### config.mk
export PLATFORM = ihp-sg13g2
export DESIGN_NAME = pixel_line_ctrl
export DESIGN_NICKNAME = d
export VERILOG_FILES = /design/src/rtl/pixel_line_ctrl_pkg.sv /design/src/rtl/pixel_out_reg.sv /design/src/rtl/pixel_line_ctrl.sv
export SDC_FILE = /design/constraint.sdc
export NUM_CORES = 1
export LEC_CHECK = 0
export ABC_AREA = 1
export BUFFER_PORTS_ARGS = -buffer_cell sg13g2_buf_2
export CORE_MARGIN = 18
export CORE_UTILIZATION = 60
export CTS_CLUSTER_DIAMETER = 80
export CTS_CLUSTER_SIZE = 4
export DETAILED_ROUTE_END_ITERATION = 10
export PLACE_DENSITY = 0.86
export SLEW_MARGIN = 10
export SYNTH_ARGS = -nofsm -noshare
export SYNTH_HDL_FRONTEND = slang
export SYNTH_SLANG_ARGS = --single-unit
### constraint.sdc
create_clock -name pixel_clk_i -period 3.3 [get_ports pixel_clk_i]
set_clock_uncertainty 0.05 [all_clocks]
set_input_delay 0.165 -clock pixel_clk_i [delete_from_list [all_inputs] [get_ports pixel_clk_i]]
set_output_delay 0.165 -clock pixel_clk_i [all_outputs]
set_load 0.005 [all_outputs]
### src/rtl/pixel_line_ctrl_pkg.sv
// Shared types and constants for the pixel-domain line controller.
// The optional zero-padding path is enabled by defining PIXEL_LINE_CTRL_PAD_EN.
package pixel_line_ctrl_pkg;

  typedef enum logic [2:0] {
    StIdle,
    StFrame,
    StFill,
    StRead,
    StHblank
  } line_state_e;

  // Consecutive empty READ cycles tolerated before padding the rest of the line.
  localparam int unsigned PAD_TIMEOUT = 64;

  function automatic int unsigned cnt_width(input int unsigned max_val);
    return (max_val < 2) ? 1 : $clog2(max_val + 1);
  endfunction

endpackage

### src/rtl/pixel_out_reg.sv
// Output retiming: registers FIFO data/valid into pix_data/de and derives lv,
// which stays high from the first to the last data enable of a line.
module pixel_out_reg
  import pixel_line_ctrl_pkg::*;
#(
  parameter int unsigned PIXEL_WIDTH = 8,
  parameter int unsigned H_ACTIVE    = 1920
) (
  input  logic                   pixel_clk_i,
  input  logic                   pixel_rst_i,
  input  logic [PIXEL_WIDTH-1:0] pix_data_i,
  input  logic                   pix_valid_i,
  input  logic                   pad_valid_i,
  output logic [PIXEL_WIDTH-1:0] pix_data_o,
  output logic                   de_o,
  output logic                   lv_o
);

  localparam int unsigned CntW = cnt_width(H_ACTIVE);
  localparam logic [CntW-1:0] LineLen = CntW'(H_ACTIVE);

  logic [PIXEL_WIDTH-1:0] data_q, data_d;
  logic                   de_q, de_d;
  logic                   lv_q, lv_d;
  logic [CntW-1:0]        de_cnt_q, de_cnt_d;

  always_comb begin
    de_d   = pix_valid_i | pad_valid_i;
    data_d = pix_valid_i ? pix_data_i : '0;
    // A full line of enables has been emitted: lv drops unless a new line begins.
    if (de_cnt_q == LineLen) begin
      de_cnt_d = de_d ? CntW'(1) : '0;
      lv_d     = de_d;
    end else begin
      de_cnt_d = de_cnt_q + CntW'(de_d);
      lv_d     = de_d | lv_q;
    end
  end

  always_ff @(posedge pixel_clk_i or posedge pixel_rst_i) begin
    if (pixel_rst_i) begin
      data_q   <= '0;
      de_q     <= 1'b0;
      lv_q     <= 1'b0;
      de_cnt_q <= '0;
    end else begin
      data_q   <= data_d;
      de_q     <= de_d;
      lv_q     <= lv_d;
      de_cnt_q <= de_cnt_d;
    end
  end

  assign pix_data_o = data_q;
  assign de_o       = de_q;
  assign lv_o       = lv_q;

endmodule

### src/rtl/pixel_line_ctrl.sv
// Line controller: drains H_ACTIVE pixels per line_start from the unpacker FIFO.
// Define PIXEL_LINE_CTRL_PAD_EN to zero-pad a line after a long FIFO underflow.
module pixel_line_ctrl
  import pixel_line_ctrl_pkg::*;
#(
  parameter int unsigned PIXEL_WIDTH = 8,
  parameter int unsigned H_ACTIVE    = 1920,
  parameter int unsigned HBLANK_MIN  = 16,
  parameter int unsigned LINE_CNT_W  = 12
) (
  input  logic                   pixel_clk_i,
  input  logic                   pixel_rst_i,
  input  logic                   frame_start_i,
  input  logic                   frame_end_i,
  input  logic                   line_start_i,
  input  logic                   fifo_empty_i,
  input  logic [PIXEL_WIDTH-1:0] pix_data_i,
  input  logic                   pix_valid_i,
  output logic                   rd_en_o,
  output logic [PIXEL_WIDTH-1:0] pix_data_o,
  output logic                   de_o,
  output logic                   lv_o,
  output logic                   fv_o,
  output logic [LINE_CNT_W-1:0]  line_cnt_o,
  output logic                   underflow_o,
  output logic                   proto_err_o
);

  localparam int unsigned PixCntW   = cnt_width(H_ACTIVE);
  localparam int unsigned BlankCntW = cnt_width(HBLANK_MIN);
  localparam logic [PixCntW-1:0]   LastPix   = PixCntW'(H_ACTIVE - 1);
  localparam logic [BlankCntW-1:0] BlankLoad = BlankCntW'(HBLANK_MIN);

  line_state_e            state_q;
  logic [PixCntW-1:0]     pix_cnt_q;
  logic [BlankCntW-1:0]   blank_cnt_q;
  logic                   fe_pend_q;
  logic                   fv_q;
  logic [LINE_CNT_W-1:0]  line_cnt_q;
  logic                   underflow_q;
  logic                   proto_err_q;
  logic                   pad_vld_q;
  logic                   pad_mode;
  logic                   pad_pix;
  logic                   rd_en;
  logic                   take_pix;
  logic                   in_line;
  logic                   fe_exit;

  assign in_line  = (state_q == StFill) || (state_q == StRead) || (state_q == StHblank);
  assign rd_en    = (state_q == StRead) && !fifo_empty_i && !pad_mode;
  assign take_pix = rd_en | pad_pix;
  assign fe_exit  = fe_pend_q | frame_end_i;

`ifdef PIXEL_LINE_CTRL_PAD_EN
  localparam int unsigned RunW = cnt_width(PAD_TIMEOUT);

  logic [RunW-1:0] empty_run_q;
  logic            pad_mode_q;

  // Once padding starts it owns the rest of the line, even if data reappears.
  always_ff @(posedge pixel_clk_i or posedge pixel_rst_i) begin
    if (pixel_rst_i) begin
      empty_run_q <= '0;
      pad_mode_q  <= 1'b0;
    end else if (state_q != StRead) begin
      empty_run_q <= '0;
      pad_mode_q  <= 1'b0;
    end else if (!pad_mode_q) begin
      if (!fifo_empty_i) begin
        empty_run_q <= '0;
      end else if (empty_run_q == RunW'(PAD_TIMEOUT - 1)) begin
        pad_mode_q <= 1'b1;
      end else begin
        empty_run_q <= empty_run_q + RunW'(1);
      end
    end
  end

  assign pad_mode = pad_mode_q;
  assign pad_pix  = (state_q == StRead) && pad_mode_q;
`else
  assign pad_mode = 1'b0;
  assign pad_pix  = 1'b0;
`endif

  always_ff @(posedge pixel_clk_i or posedge pixel_rst_i) begin
    if (pixel_rst_i) begin
      state_q     <= StIdle;
      pix_cnt_q   <= '0;
      blank_cnt_q <= '0;
      fe_pend_q   <= 1'b0;
      fv_q        <= 1'b0;
      line_cnt_q  <= '0;
      underflow_q <= 1'b0;
      proto_err_q <= 1'b0;
      pad_vld_q   <= 1'b0;
    end else begin
      // Delay pad strobes by one cycle to match the FIFO read latency.
      pad_vld_q <= pad_pix;
      if ((frame_start_i && (state_q != StIdle)) || (line_start_i && in_line)) begin
        proto_err_q <= 1'b1;
      end
      if (frame_end_i && in_line) begin
        fe_pend_q <= 1'b1;
      end
      unique case (state_q)
        StIdle: begin
          if (frame_start_i) begin
            state_q     <= StFrame;
            fv_q        <= 1'b1;
            line_cnt_q  <= '0;
            underflow_q <= 1'b0;
            proto_err_q <= 1'b0;
            fe_pend_q   <= 1'b0;
          end
        end
        StFrame: begin
          if (line_start_i) begin
            state_q   <= StFill;
            pix_cnt_q <= '0;
            fe_pend_q <= frame_end_i;
          end else if (frame_end_i) begin
            state_q <= StIdle;
            fv_q    <= 1'b0;
          end
        end
        StFill: begin
          if (!fifo_empty_i) begin
            state_q <= StRead;
          end
        end
        StRead: begin
          if (fifo_empty_i) begin
            underflow_q <= 1'b1;
          end
          if (take_pix) begin
            if (pix_cnt_q == LastPix) begin
              state_q     <= StHblank;
              pix_cnt_q   <= '0;
              blank_cnt_q <= BlankLoad;
              line_cnt_q  <= line_cnt_q + LINE_CNT_W'(1);
            end else begin
              pix_cnt_q <= pix_cnt_q + PixCntW'(1);
            end
          end
        end
        StHblank: begin
          if (blank_cnt_q == BlankCntW'(1)) begin
            state_q   <= fe_exit ? StIdle : StFrame;
            fv_q      <= !fe_exit;
            fe_pend_q <= 1'b0;
          end else begin
            blank_cnt_q <= blank_cnt_q - BlankCntW'(1);
          end
        end
        default: state_q <= StIdle;
      endcase
    end
  end

  pixel_out_reg #(
    .PIXEL_WIDTH (PIXEL_WIDTH),
    .H_ACTIVE    (H_ACTIVE)
  ) u_out_reg (
    .pixel_clk_i (pixel_clk_i),
    .pixel_rst_i (pixel_rst_i),
    .pix_data_i  (pix_data_i),
    .pix_valid_i (pix_valid_i),
    .pad_valid_i (pad_vld_q),
    .pix_data_o  (pix_data_o),
    .de_o        (de_o),
    .lv_o        (lv_o)
  );

  assign rd_en_o     = rd_en;
  assign fv_o        = fv_q;
  assign line_cnt_o  = line_cnt_q;
  assign underflow_o = underflow_q;
  assign proto_err_o = proto_err_q;

endmodule

Word level (Yosys, flattened, before mapping) --
Cells that the tools add are included.
Word-level totals: register bits after elaboration 56, input bits 15, output and inout bits 26, logic and storage cells 98
Operators by class: add/subtract/negate cells 4, equality and inequality tests 18, mux-type cells 41, bitwise gates (word level) 2, reduce and logical (&&, ||, !) cells 21
Operators with widths (count):
- two-way mux 11 bit | 4
- two-way mux 12 bit | 3
- one-hot mux 12 bit (2 select lines) | 1
- equality test 11 bit, second input constant | 2
- one-hot mux 11 bit (2 select lines) | 1
- two-way mux 3 bit | 7
- two-way mux 1 bit | 16
- two-way mux 5 bit | 3
- one-hot mux 3 bit (5 select lines) | 1
- inequality test 2 bit, second input constant | 7
- adder 12 x 1 -> 12 bit, second input constant | 1
- adder 11 x 1 -> 11 bit | 1
- adder 11 x 1 -> 11 bit, second input constant | 1
- one-hot mux 5 bit (2 select lines) | 1
- two-way mux 8 bit | 1
- AND reduction 4 bit | 2
- equality test 3 x 2 -> 1 bit, second input constant | 2
- inequality test 2 x 1 -> 1 bit, second input constant | 3
- one-hot mux 1 bit (3 select lines) | 2
- AND reduction 3 bit | 2
- AND reduction 6 bit | 1
- nonzero test 2 bit | 3
- nonzero test 3 bit | 2
- equality test 5 x 1 -> 1 bit, second input constant | 1
- other kinds (11) | 18

Depth between registers and ports, before layout --
Gate-level depths: netlist of the first run.
depth in word-level cells 8, gate-level depth with buffers 11, gate-level depth less buffers 10

Hierarchy --
From an unflattened synthesis of the first run, not the netlist that was laid out.
Second synthesis, totals: cell total of the unflattened synthesis 322, area, all modules 4933.4 sq um
Modules (own cells, without submodules):
- pixel_line_ctrl | times used 1, cells an instance 239, area an instance 3367.5 sq um, sequential area each 1714.6 sq um
- pixel_out_reg | times used 1, cells an instance 83, area an instance 1565.8 sq um, sequential area each 1028.8 sq um

Worst setup path after synthesis of the first run --
OpenSTA, ideal clock, no wires.
path kind reg-to-reg, start point register state_q[2], end point register line_cnt_q[5], in the netlist line_cnt_o[5], library setup time 0.126 ns, arrival time 1.062 ns, required time 3.124 ns, path slack 2.062 ns, stages on the path, launching flop included 12, buffers on the path 3, clock period less this slack 1.238 ns, cells stage by stage dfrbpq_1 > inv_2 > nand3_1 > buf_8 > inv_4 > buf_8 > nand2_1 > nand3_1 > nor2_2 > buf_8 > nand3_1 > o21ai_1
On the way: word-level cells in the longest chain between the ends 4, elaborated cells between the ends (all ways) 9, classes of those cells eq/ne (4); mux (1); reduce/logical (4)
RTL lines:
- start, declared | line pixel_line_ctrl.sv:34 | line_state_e state_q;
- start signal, assigned | line pixel_line_ctrl.sv:89 | state_q <= StIdle;
- start signal, assigned | line pixel_line_ctrl.sv:110 | state_q <= StFrame;
- start signal, assigned | line pixel_line_ctrl.sv:120 | state_q <= StFill;
- equality test 3 x 2 -> 1 bit | line pixel_line_ctrl.sv:51, pixel_line_ctrl.sv:107
- logical AND 1 bit | line pixel_line_ctrl.sv:51 | assign rd_en = (state_q == StRead) && !fifo_empty_i && !pad_mode;
- inequality test 2 x 1 -> 1 bit (no source line)
- AND reduction 4 bit (no source line)
- end signal, assigned | line pixel_line_ctrl.sv:142 | line_cnt_q <= line_cnt_q + LINE_CNT_W'(1);
- end, declared | line pixel_line_ctrl.sv:39 | logic [LINE_CNT_W-1:0] line_cnt_q;
Parallel ways exist; a longest one is shown, timed or not. A chain may end at the register's enable or synchronous reset.

Worst setup path after layout of the first run --
start point register state_q[2], end point register line_cnt_q[2], in the netlist line_cnt_o[2]
The elaborated chain is that of the path after synthesis.

==> results.py, run 1 <==
metrics = {
    "detailed_routing": {
        "wl_metal4_um": 225,
        "drc": 0,
        "vias_per_cell": 5.68,
        "topRoutingLayerUsed": "Metal5",
        "via_count": 2186,
        "wire_per_inst_um": 20.0,
        "drt-initial-drc-count": 85,
        "dr_wl_metal3_mm": 3.25,
        "wl_mm": 7.71,
        "first_pass_iters": 4,
        "metal2Wirelength_mm": 4.23,
        "ant_nets": 0,
    },
    "critical_path": {
        "path_class": "reg2reg",
        "crit_top_cell": "buf_1",
        "end_kind": "flip-flop",
        "slowest_delay_ns": 0.23,
        "path_max_fanout": 8,
        "arrival_ns": 1.67,
        "critical_path.cell_chain": "inv_2 -> nand3_1 -> inv_4 -> buf_1 -> nand2_1 -> nand3_1 -> nor2_2 -> buf_1 -> buf_1 -> inv_2 -> o21ai_1",
        "required_ns": 3.35,
        "critPathLaunchType": "flip-flop",
        "crit_slowest_cell": "dfrbpq_1",
    },
    "timing": {
        "min_period_ns": 1.62,
        "slew_violations": 0,
        "rsz0062_at_grt": "false",
        "setup_viol": 0,
        "drv_fanout": 0,
        "max_freq_ghz": 0.619,
        "max_slew_margin": 0.890,
        "worst_slew_pin_slew_ns": 0.276,
        "setup_tns_ns": 0,
        "hold_viol_final": 0,
        "period_share": 0.489,
        "fin_ws_ns": 1.68,
    },
    "synth": {
        "synth_xor_xnor_area_share": 0.0231,
        "synth_cells": 328,
        "ys_types": 26,
        "synthSimpleGateAreaFrac": 0.245,
        "synth_area_mm2": 0.00503,
        "syn-num-nets": 343,
        "netlist_top_cells_area": "dfrbpq_1, nand2_1, inv_1, o21ai_1, a21oi_1",
        "synth.area.mux_share": 0,
        "synth_top_area_share": 0.546,
        "synth_seq_cells": 56,
        "synth_area_per_cell_um2": 15.3,
        "synth_comb_area_leader": "simple AND/OR/NAND/NOR gates",
        "synth_top_area_cell": "dfrbpq_1",
        "ys.warnings.count": 1,
        "synth-compound-area-share": 0.0996,
        "synth-seq-area-share": 0.546,
    },
    "layout": {
        "antenna_cells": 0,
        "synthToLayoutAreaGrowth_pct": 9.67,
        "nNetsFinal": 402,
        "drive_gt1_frac": 0.166,
        "nFillCells": 399,
    },
    "cts": {
        "clk_pin_slew_ns": 0.05,
        "ctsLongestPathBuffers": 2,
        "cts_tree": "done",
        "htreeDepth": 3,
        "cts_num_sinks": 56,
        "numCtsBuffers": 9,
        "clock_latency_ns": 0.23,
        "cts_resized": 0,
        "clock-root-buffer": "buf_4",
        "post-cts-setup-buffers": 0,
        "cts_hold_buf": 0,
    },
    "power_and_ir_drop": {
        "vdd_drop_max_mv": 2.16,
        "netSwitchingFraction": 0.245,
        "p_clk_frac": 0.132,
        "share_seq_of_total_power": 0.661,
        "p_comb_frac": 0.207,
        "p_int_mw": 1.32,
        "p_leak_nw": 176,
        "powerDensity_mw_per_mm2": 318,
        "power.switching_mw": 0.430,
    },
    "global_route": {
        "grt_pass1_vias": 2129,
        "grt_overflow": 0,
        "grt_pass1_wl_mm": 12.7,
        "grtUsageTotal": 0.0703,
        "antenna_found_initial": 0,
        "grt_max_degree": 9,
    },
    "floorplanning": {
        "die_width_um": 128,
        "rows": 23,
        "ios": 41,
        "die_h_um": 128,
        "die_area_mm2": 0.0163,
        "num_tap_cells": 0,
        "fp.coreArea_mm2": 0.00793,
        "start_util": 0.634,
    },
    "worst_hold_path": {
        "hp-class": "in2reg",
    },
    "place": {
        "place_congestion": 0.516,
        "hpwl_mm": 6.30,
        "port-buffer-count": 40,
        "dpl_worst_slack_ns": 1.71,
    },
    "run": {
        "maxCapViolations": 0,
    },
    "status": {
        "status": "finished clean",
    },
}
==> layout by cell type, fill, tap and decap left out <==
cell / n
nor4_1: 3
and2_1: 1
xnor2_1: 4
nand4_1: 4
a22oi_1: 1
buf_2: 40
nand2_1: 51
inv_2: 2
buf_4: 9
dfrbpq_1: 56
nand3_1: 20
nor2_1: 29
nand2_2: 2
nor2b_1: 8
buf_1: 13
nor3_1: 10
nor2_2: 6
nor3_2: 3
inv_1: 57
inv_4: 1
xor2_1: 4
o21ai_1: 26
a21o_1: 1
nand3b_1: 3
nand2b_1: 5
a21oi_2: 1
a21oi_1: 25
==> final timing paths <==
path | cells past startpoint | endpoint | from | slack (ns)
max in group asynchronous | 5 | blank_cnt_q[0] | pixel_rst_i | 2.29
hold / removal | 3 | u_out_reg.pix_data_o[6] | pix_data_i[6] | 0.03
min in group asynchronous | 2 | u_out_reg.pix_data_o[0] | pixel_rst_i | 0.14
setup reg to reg | 11 | line_cnt_o[2] | state_q[2] | 1.68
setup / recovery | 11 | line_cnt_o[2] | state_q[2] | 1.68
hold reg to reg | 2 | pix_cnt_q[3] | pix_cnt_q[3] | 0.24
==> Yosys cell counts, drive strengths merged <==
library cell	n
inv	60
dfrbpq	56
nand2	53
nor2	35
a21oi	26
o21ai	26
nand3	20
nor3	13
nor2b	8
buf	5
nand2b	5
nand4	4
xnor2	4
xor2	4
nand3b	3
nor4	3
a21o	1
a22oi	1
and2	1
==> per-layer routing <==
metal,GRT usage,up-vias
Metal1,-,1205
Metal2,0.185,939
Metal3,0.105,40
Metal4,0,2
Metal5,0,-
==> power groups by stage <==
stage	logic (mW)	registers [mW]	clock network (mW)
after detailed placement	0.361	1.17	0
after global placement	0.346	1.17	0
after CTS	0.363	1.16	0.240
after global routing	0.414	1.17	0.262
after floorplan	0.302	1.15	0
final	0.363	1.16	0.232
==> cell families after synthesis <==
family | after synthesis
buffers and inverters | 65
DFF | 56
and+or+nand+nor | 145
xor gates and xnor gates | 8
AOI/OAI and AO/OA | 54
==> layout make-up <==
class,count,area [µm²],share of cell area
sequential,56,2740,0.498
multi-input combinational,207,1850,0.335
timing repair buffer,53,457,0.0829
inverter,60,336,0.0609
clock buffer,9,131,0.0237
==> critical path: cells and delay by family (launching register included) <==
family                 cells  cell delay, ns
buffers and inverters      6            0.70
flip-flops                 1            0.23
AO/OA/AOI/OAI              1            0.09
AND/OR/NAND/NOR            4            0.40
==> flip-flops by register name (all words and copies together), names as in the netlist <==
name,count
proto_err_o,1
u_out_reg.de_o,1
pix_cnt_q,11
fv_o,1
u_out_reg.lv_o,1
state_q,3
fe_pend_q,1
underflow_o,1
u_out_reg.pix_data_o,8
blank_cnt_q,5
line_cnt_o,12
u_out_reg.de_cnt_q,11
==> per-stage QoR <==
step | hold WS, ns | cells | instance area, µm² | total power [mW] | utilization
6_report | 0.0291 | 385 | 5510 | 1.75 | 0.695
5_1_grt | 0.00911 | 385 | 5510 | 1.85 | 0.695
4_1_cts | 0.0156 | 385 | 5510 | 1.76 | 0.695
3_5_place_dp | 0.226 | 376 | 5380 | 1.53 | 0.679
3_3_place_gp | 0.221 | 376 | 5380 | 1.51 | 0.679
2_1_floorplan | 0.147 | 328 | 5030 | 1.46 | -
No activity file was read; power rests on OpenSTA's default activity.
==> inputs of run 2 (changes only) <==
- CORE_UTILIZATION: 60 -> 57
- PLACE_DENSITY: 0.86 -> 0.82
- clock period: 3.3 -> 1.5 ns (I/O delays scaled with it)
==> results.py, run 2 (synthesized netlist as in run 1, its figures left out) <==
metrics = {
    "status": {
        "status": "finished clean",
    },
    "detailed_routing": {
        "ant_nets": 0,
        "via_count": 2324,
        "wire_per_inst_um": 20.2,
        "first_pass_iters": 4,
        "vias_per_cell": 5.75,
        "drc": 0,
        "wl_mm": 8.16,
        "drt-initial-drc-count": 142,
    },
    "global_route": {
        "use_metal2": 0.186,
        "grtUsagemetal4": 0.000829,
        "grtUsageTotal": 0.0692,
        "grt_pass1_vias": 2314,
        "grt_max_degree": 9,
        "grtUsagemetal3": 0.101,
        "antenna_found_initial": 0,
        "grt_overflow": 0,
        "grt.busiest_layer": "Metal2",
        "grt_pass1_wl_mm": 13.5,
    },
    "critical_path": {
        "setup.worst_path.start": "pix_cnt_q[1]",
        "end_kind": "flip-flop",
        "critical_path.cell_chain": "nand2_2 -> nor2_2 -> nand3_1 -> nand2_1 -> nand3_1 -> nor2_2 -> buf_1 -> nand3_1 -> o21ai_1",
        "crit_slowest_cell": "dfrbpq_1",
        "slowest_delay_ns": 0.22,
        "crit_top_cell": "nand3_1",
        "critPathLaunchType": "flip-flop",
        "timing.rr.end": "line_cnt_o[3]",
        "arrival_ns": 1.43,
        "cpLargestDelayFamily": "simple AND/OR/NAND/NOR gates",
        "path_max_fanout": 7,
        "required_ns": 1.56,
        "reg2reg_slack_ns": 0.12,
        "regToRegStartpoint": "pix_cnt_q[1]",
        "path_class": "reg2reg",
        "crit_buf_inv": 1,
        "worst-r2r-cell-count": 9,
    },
    "cts": {
        "numCtsBuffers": 9,
        "htreeDepth": 3,
        "cts_tree": "done",
        "clk_pin_slew_ns": 0.05,
        "cts_num_sinks": 56,
        "clock_latency_ns": 0.23,
        "clock-root-buffer": "buf_4",
        "ctsLongestPathBuffers": 2,
    },
    "floorplanning": {
        "rows": 24,
        "die_width_um": 130,
        "die_area_mm2": 0.0169,
        "num_tap_cells": 0,
        "die_h_um": 130,
        "ios": 41,
        "start_util": 0.592,
        "fp.coreArea_mm2": 0.00849,
    },
    "place": {
        "port-buffer-count": 40,
        "place_congestion": 0.511,
        "dpl_worst_slack_ns": 0.122,
        "hpwl_mm": 6.11,
    },
    "power_and_ir_drop": {
        "netSwitchingFraction": 0.247,
        "p_clk_frac": 0.132,
        "p_comb_frac": 0.220,
        "p_int_mw": 2.95,
        "share_seq_of_total_power": 0.648,
        "vdd_drop_max_mv": 5.56,
        "power_mw": 3.92,
        "p_leak_nw": 207,
        "power.switching_mw": 0.967,
        "powerDensity_mw_per_mm2": 680,
    },
    "timing": {
        "period_share": 0.917,
        "setup_tns_ns": 0,
        "max_slew_margin": 0.891,
        "drv_fanout": 0,
        "max_freq_ghz": 0.727,
        "hold_viol_final": 0,
        "worst_slew_pin_slew_ns": 0.273,
        "min_period_ns": 1.38,
        "slew_violations": 0,
        "rsz0062_at_grt": "false",
        "setup_viol": 0,
        "fin_ws_ns": 0.124,
    },
    "layout": {
        "synthToLayoutAreaGrowth_pct": 14.6,
        "antenna_cells": 0,
        "layout_common_cells": "inv_1, dfrbpq_1, nand2_1, buf_2, nor2_1",
        "nNetsFinal": 421,
        "final_common_cell": "inv_1",
        "multiInputGateArea_mm2": 0.00185,
        "layout.area.seq_mm2": 0.00274,
        "largest_reg_flops": 12,
        "drive_gt1_frac": 0.171,
        "nFillCells": 391,
    },
    "worst_hold_path": {
        "hp-start": "fifo_empty_i",
        "whs_endpoint": "underflow_o",
        "holdPathStages": 3,
        "hp-class": "in2reg",
    },
    "run": {
        "maxCapViolations": 0,
    },
}
[run 2: cell count changes in the layout (fill, tap and decap cells not counted), sizes merged]
cell         delta
buf             +8
dlygate4sd3    +11
[run 2: metrics by stage]
step | hold slack [ns] | area [µm²] | util | std cells
CTS | 0.0148 | 5740 | 0.676 | 401
global route | 0.0163 | 5760 | 0.679 | 404
detailed placement | 0.174 | 5430 | 0.639 | 381
global placement | 0.172 | 5430 | 0.639 | 381
finish | 0.0266 | 5760 | 0.679 | 404
floorplan | 0.0572 | 5030 | - | 328
[run 2: how the worst max path moves through the flow]
stage	cells after the start	slack, ns	end
final	9	0.12	line_cnt_o[3]
after global routing	9	0.01	line_cnt_o[5]
after floorplan	1	0.19	blank_cnt_q[0]
after detailed placement	8	0.12	line_cnt_o[3]
after CTS	9	0.11	line_cnt_o[3]
after global placement	10	0.17	line_cnt_o[11]
[run 2: timing repair]
| item | 4_1_cts | 5_1_grt |
|---|---|---|
| hold buffers | 11 | 0 |
| hold endpoints to repair | 11 | 0 |
| setup buffers | 0 | 3 |
| gates resized for setup | 0 | 1 |
| setup endpoints to repair | 0 | 8 |
[run 2: worst reg2reg max path: cells and delay by family, from the launching register on]
kind	cells	stage delay [ns]
compound gates	1	0.05
flops	1	0.22
simple gates	7	0.78
buf+inv	1	0.15
[run 2: final cells by class]
class,instances,area share
sequential,56,0.476
multi-input combinational,207,0.321
timing repair buffer,72,0.122
inverter,60,0.0582
clock buffer,9,0.0227
[run 2: routing by layer]
| metal | routed length [µm] | up-vias |
|---|---|---|
| Metal1 | - | 1245 |
| Metal2 | 4570 | 1034 |
| Metal3 | 3400 | 45 |
| Metal4 | 193 | 0 |
| Metal5 | 0 | - |
[run 2: power by group through the flow]
| stage | registers, mW | clock network [mW] | logic (mW) |
|---|---|---|---|
| CTS | 2.54 | 0.531 | 0.843 |
| global placement | 2.56 | 0 | 0.794 |
| detailed placement | 2.57 | 0 | 0.822 |
| floorplan | 2.54 | 0 | 0.665 |
| finish | 2.54 | 0.518 | 0.862 |
| global route | 2.56 | 0.584 | 0.975 |
==> inputs of run 3 (changes only) <==
- CORE_UTILIZATION: 57 -> 60
- PLACE_DENSITY: 0.82 -> 0.86
- clock period: 1.5 -> 1.6 ns (I/O delays scaled with it)
==> results.py, run 3 (synthesized netlist as in run 1, its figures left out) <==
metrics = {
    "critical_path": {
        "crit_slowest_cell": "dfrbpq_1",
        "arrival_ns": 1.46,
        "slowest_delay_ns": 0.22,
        "required_ns": 1.66,
        "cpLargestDelayFamily": "simple AND/OR/NAND/NOR gates",
        "path_class": "reg2reg",
        "path_max_fanout": 8,
        "critical_path.cell_chain": "nand2_2 -> nor2_2 -> nand3_1 -> nand2_1 -> nand3_1 -> nor2_2 -> buf_1 -> nand3_1 -> o21ai_1",
        "crit_buf_inv": 1,
        "crit_top_cell": "nand3_1",
        "end_kind": "flip-flop",
        "critPathLaunchType": "flip-flop",
    },
    "cts": {
        "post-cts-setup-buffers": 0,
        "cts_resized": 0,
        "htreeDepth": 3,
        "numCtsBuffers": 9,
        "clock_latency_ns": 0.23,
        "ctsLongestPathBuffers": 2,
        "cts_num_sinks": 56,
        "cts_hold_buf": 11,
        "clk_pin_slew_ns": 0.05,
        "clock-root-buffer": "buf_4",
        "cts_tree": "done",
    },
    "place": {
        "port-buffer-count": 40,
        "hpwl_mm": 6.27,
        "place_congestion": 0.515,
    },
    "layout": {
        "nNetsFinal": 417,
        "layout.area.seq_mm2": 0.00274,
        "final_core_util": 0.723,
        "final_common_cell": "inv_1",
        "largest_reg_flops": 12,
        "layout_common_cells": "inv_1, dfrbpq_1, nand2_1, buf_2, nor2_1",
        "drive_gt1_frac": 0.160,
        "synthToLayoutAreaGrowth_pct": 14.0,
        "multiInputGateArea_mm2": 0.00185,
        "nFillCells": 360,
        "antenna_cells": 0,
    },
    "detailed_routing": {
        "metal2Wirelength_mm": 4.58,
        "dr_wl_metal3_mm": 3.39,
        "wire_per_inst_um": 20.4,
        "wl_metal4_um": 170,
        "first_pass_iters": 4,
        "drt-initial-drc-count": 98,
        "via_count": 2246,
        "vias_per_cell": 5.62,
        "drc": 0,
        "wl_mm": 8.15,
        "ant_nets": 0,
    },
    "status": {
        "status": "finished clean",
    },
    "floorplanning": {
        "rows": 23,
        "ios": 41,
        "die_area_mm2": 0.0163,
        "die_width_um": 128,
        "die_h_um": 128,
        "fp.coreArea_mm2": 0.00793,
        "num_tap_cells": 0,
        "start_util": 0.634,
    },
    "timing": {
        "worst_slew_pin_slew_ns": 0.294,
        "max_freq_ghz": 0.711,
        "max_slew_margin": 0.883,
        "hold_viol_final": 0,
        "period_share": 0.879,
        "slew_violations": 0,
        "min_period_ns": 1.41,
        "drv_fanout": 0,
        "setup_tns_ns": 0,
        "setup_viol": 0,
        "rsz0062_at_grt": "false",
    },
    "global_route": {
        "antenna_found_initial": 0,
        "grtUsageTotal": 0.0740,
        "grt_max_degree": 9,
        "grt_pass1_wl_mm": 13.5,
        "grt_pass1_vias": 2274,
        "grt_overflow": 0,
    },
    "power_and_ir_drop": {
        "vdd_drop_max_mv": 4.69,
        "p_leak_nw": 169,
        "powerDensity_mw_per_mm2": 638,
    },
    "worst_hold_path": {
        "hp-class": "in2reg",
    },
    "run": {
        "maxCapViolations": 0,
    },
}
run 3: cell count changes in the layout (fill, tap and decap cells not counted):
cell and delta:
dlygate4sd3_1 +1, nor2_2 -1, buf_2 -4, nor2_1 +1, buf_1 -1
run 3: worst register-to-register path: stages (launching register included):
cell,delay (ns)
dfrbpq_1,0.22
nand2_2,0.08
nor2_2,0.10
nand3_1,0.13
nand2_1,0.06
nand3_1,0.13
nor2_2,0.16
buf_1,0.19
nand3_1,0.11
o21ai_1,0.05
run 3: layout make-up:
cell class,count,area share
clock buffer,9,0.0228
multi-input combinational,207,0.322
sequential,56,0.479
timing repair buffer,68,0.118
inverter,60,0.0586
run 3: worst paths after layout:
check | slack [ns] | cells past startpoint | end | start
max in group asynchronous | 0.90 | 4 | blank_cnt_q[1] | pixel_rst_i
setup / recovery | 0.19 | 9 | line_cnt_o[4] | pix_cnt_q[1]
hold reg to reg | 0.24 | 2 | pix_cnt_q[3] | pix_cnt_q[3]
hold / removal | 0.04 | 3 | fe_pend_q | frame_end_i
setup reg to reg | 0.19 | 9 | line_cnt_o[4] | pix_cnt_q[1]
min in group asynchronous | 0.08 | 2 | pix_cnt_q[10] | pixel_rst_i
run 3: metrics by stage:
step	hold WS, ns	instances	worst slack [ns]	cell area, µm²	power (mW)
2_1_floorplan	0.0622	328	0.281	5030	3.01
3_3_place_gp	0.178	379	0.273	5410	3.12
3_5_place_dp	0.179	379	0.190	5410	3.17
4_1_cts	0.00831	399	0.192	5720	3.67
5_1_grt	0.0120	400	0.0249	5730	3.84
6_report	0.0427	400	0.194	5730	3.65
run 3: routing by layer:
metal   vias to the layer above  GRT usage  share of wire
Metal5                        -          0              0
Metal2                      973      0.197           0.56
Metal4                        0          0          0.021
Metal1                     1235          -              -
Metal3                       38      0.110           0.42
run 3: report_power, final:
group | internal (mW) | switching, mW | total [mW]
clock | 0.208 | 0.277 | 0.485
combinational | 0.286 | 0.491 | 0.777
sequential | 2.26 | 0.138 | 2.39
total | 2.75 | 0.906 | 3.65
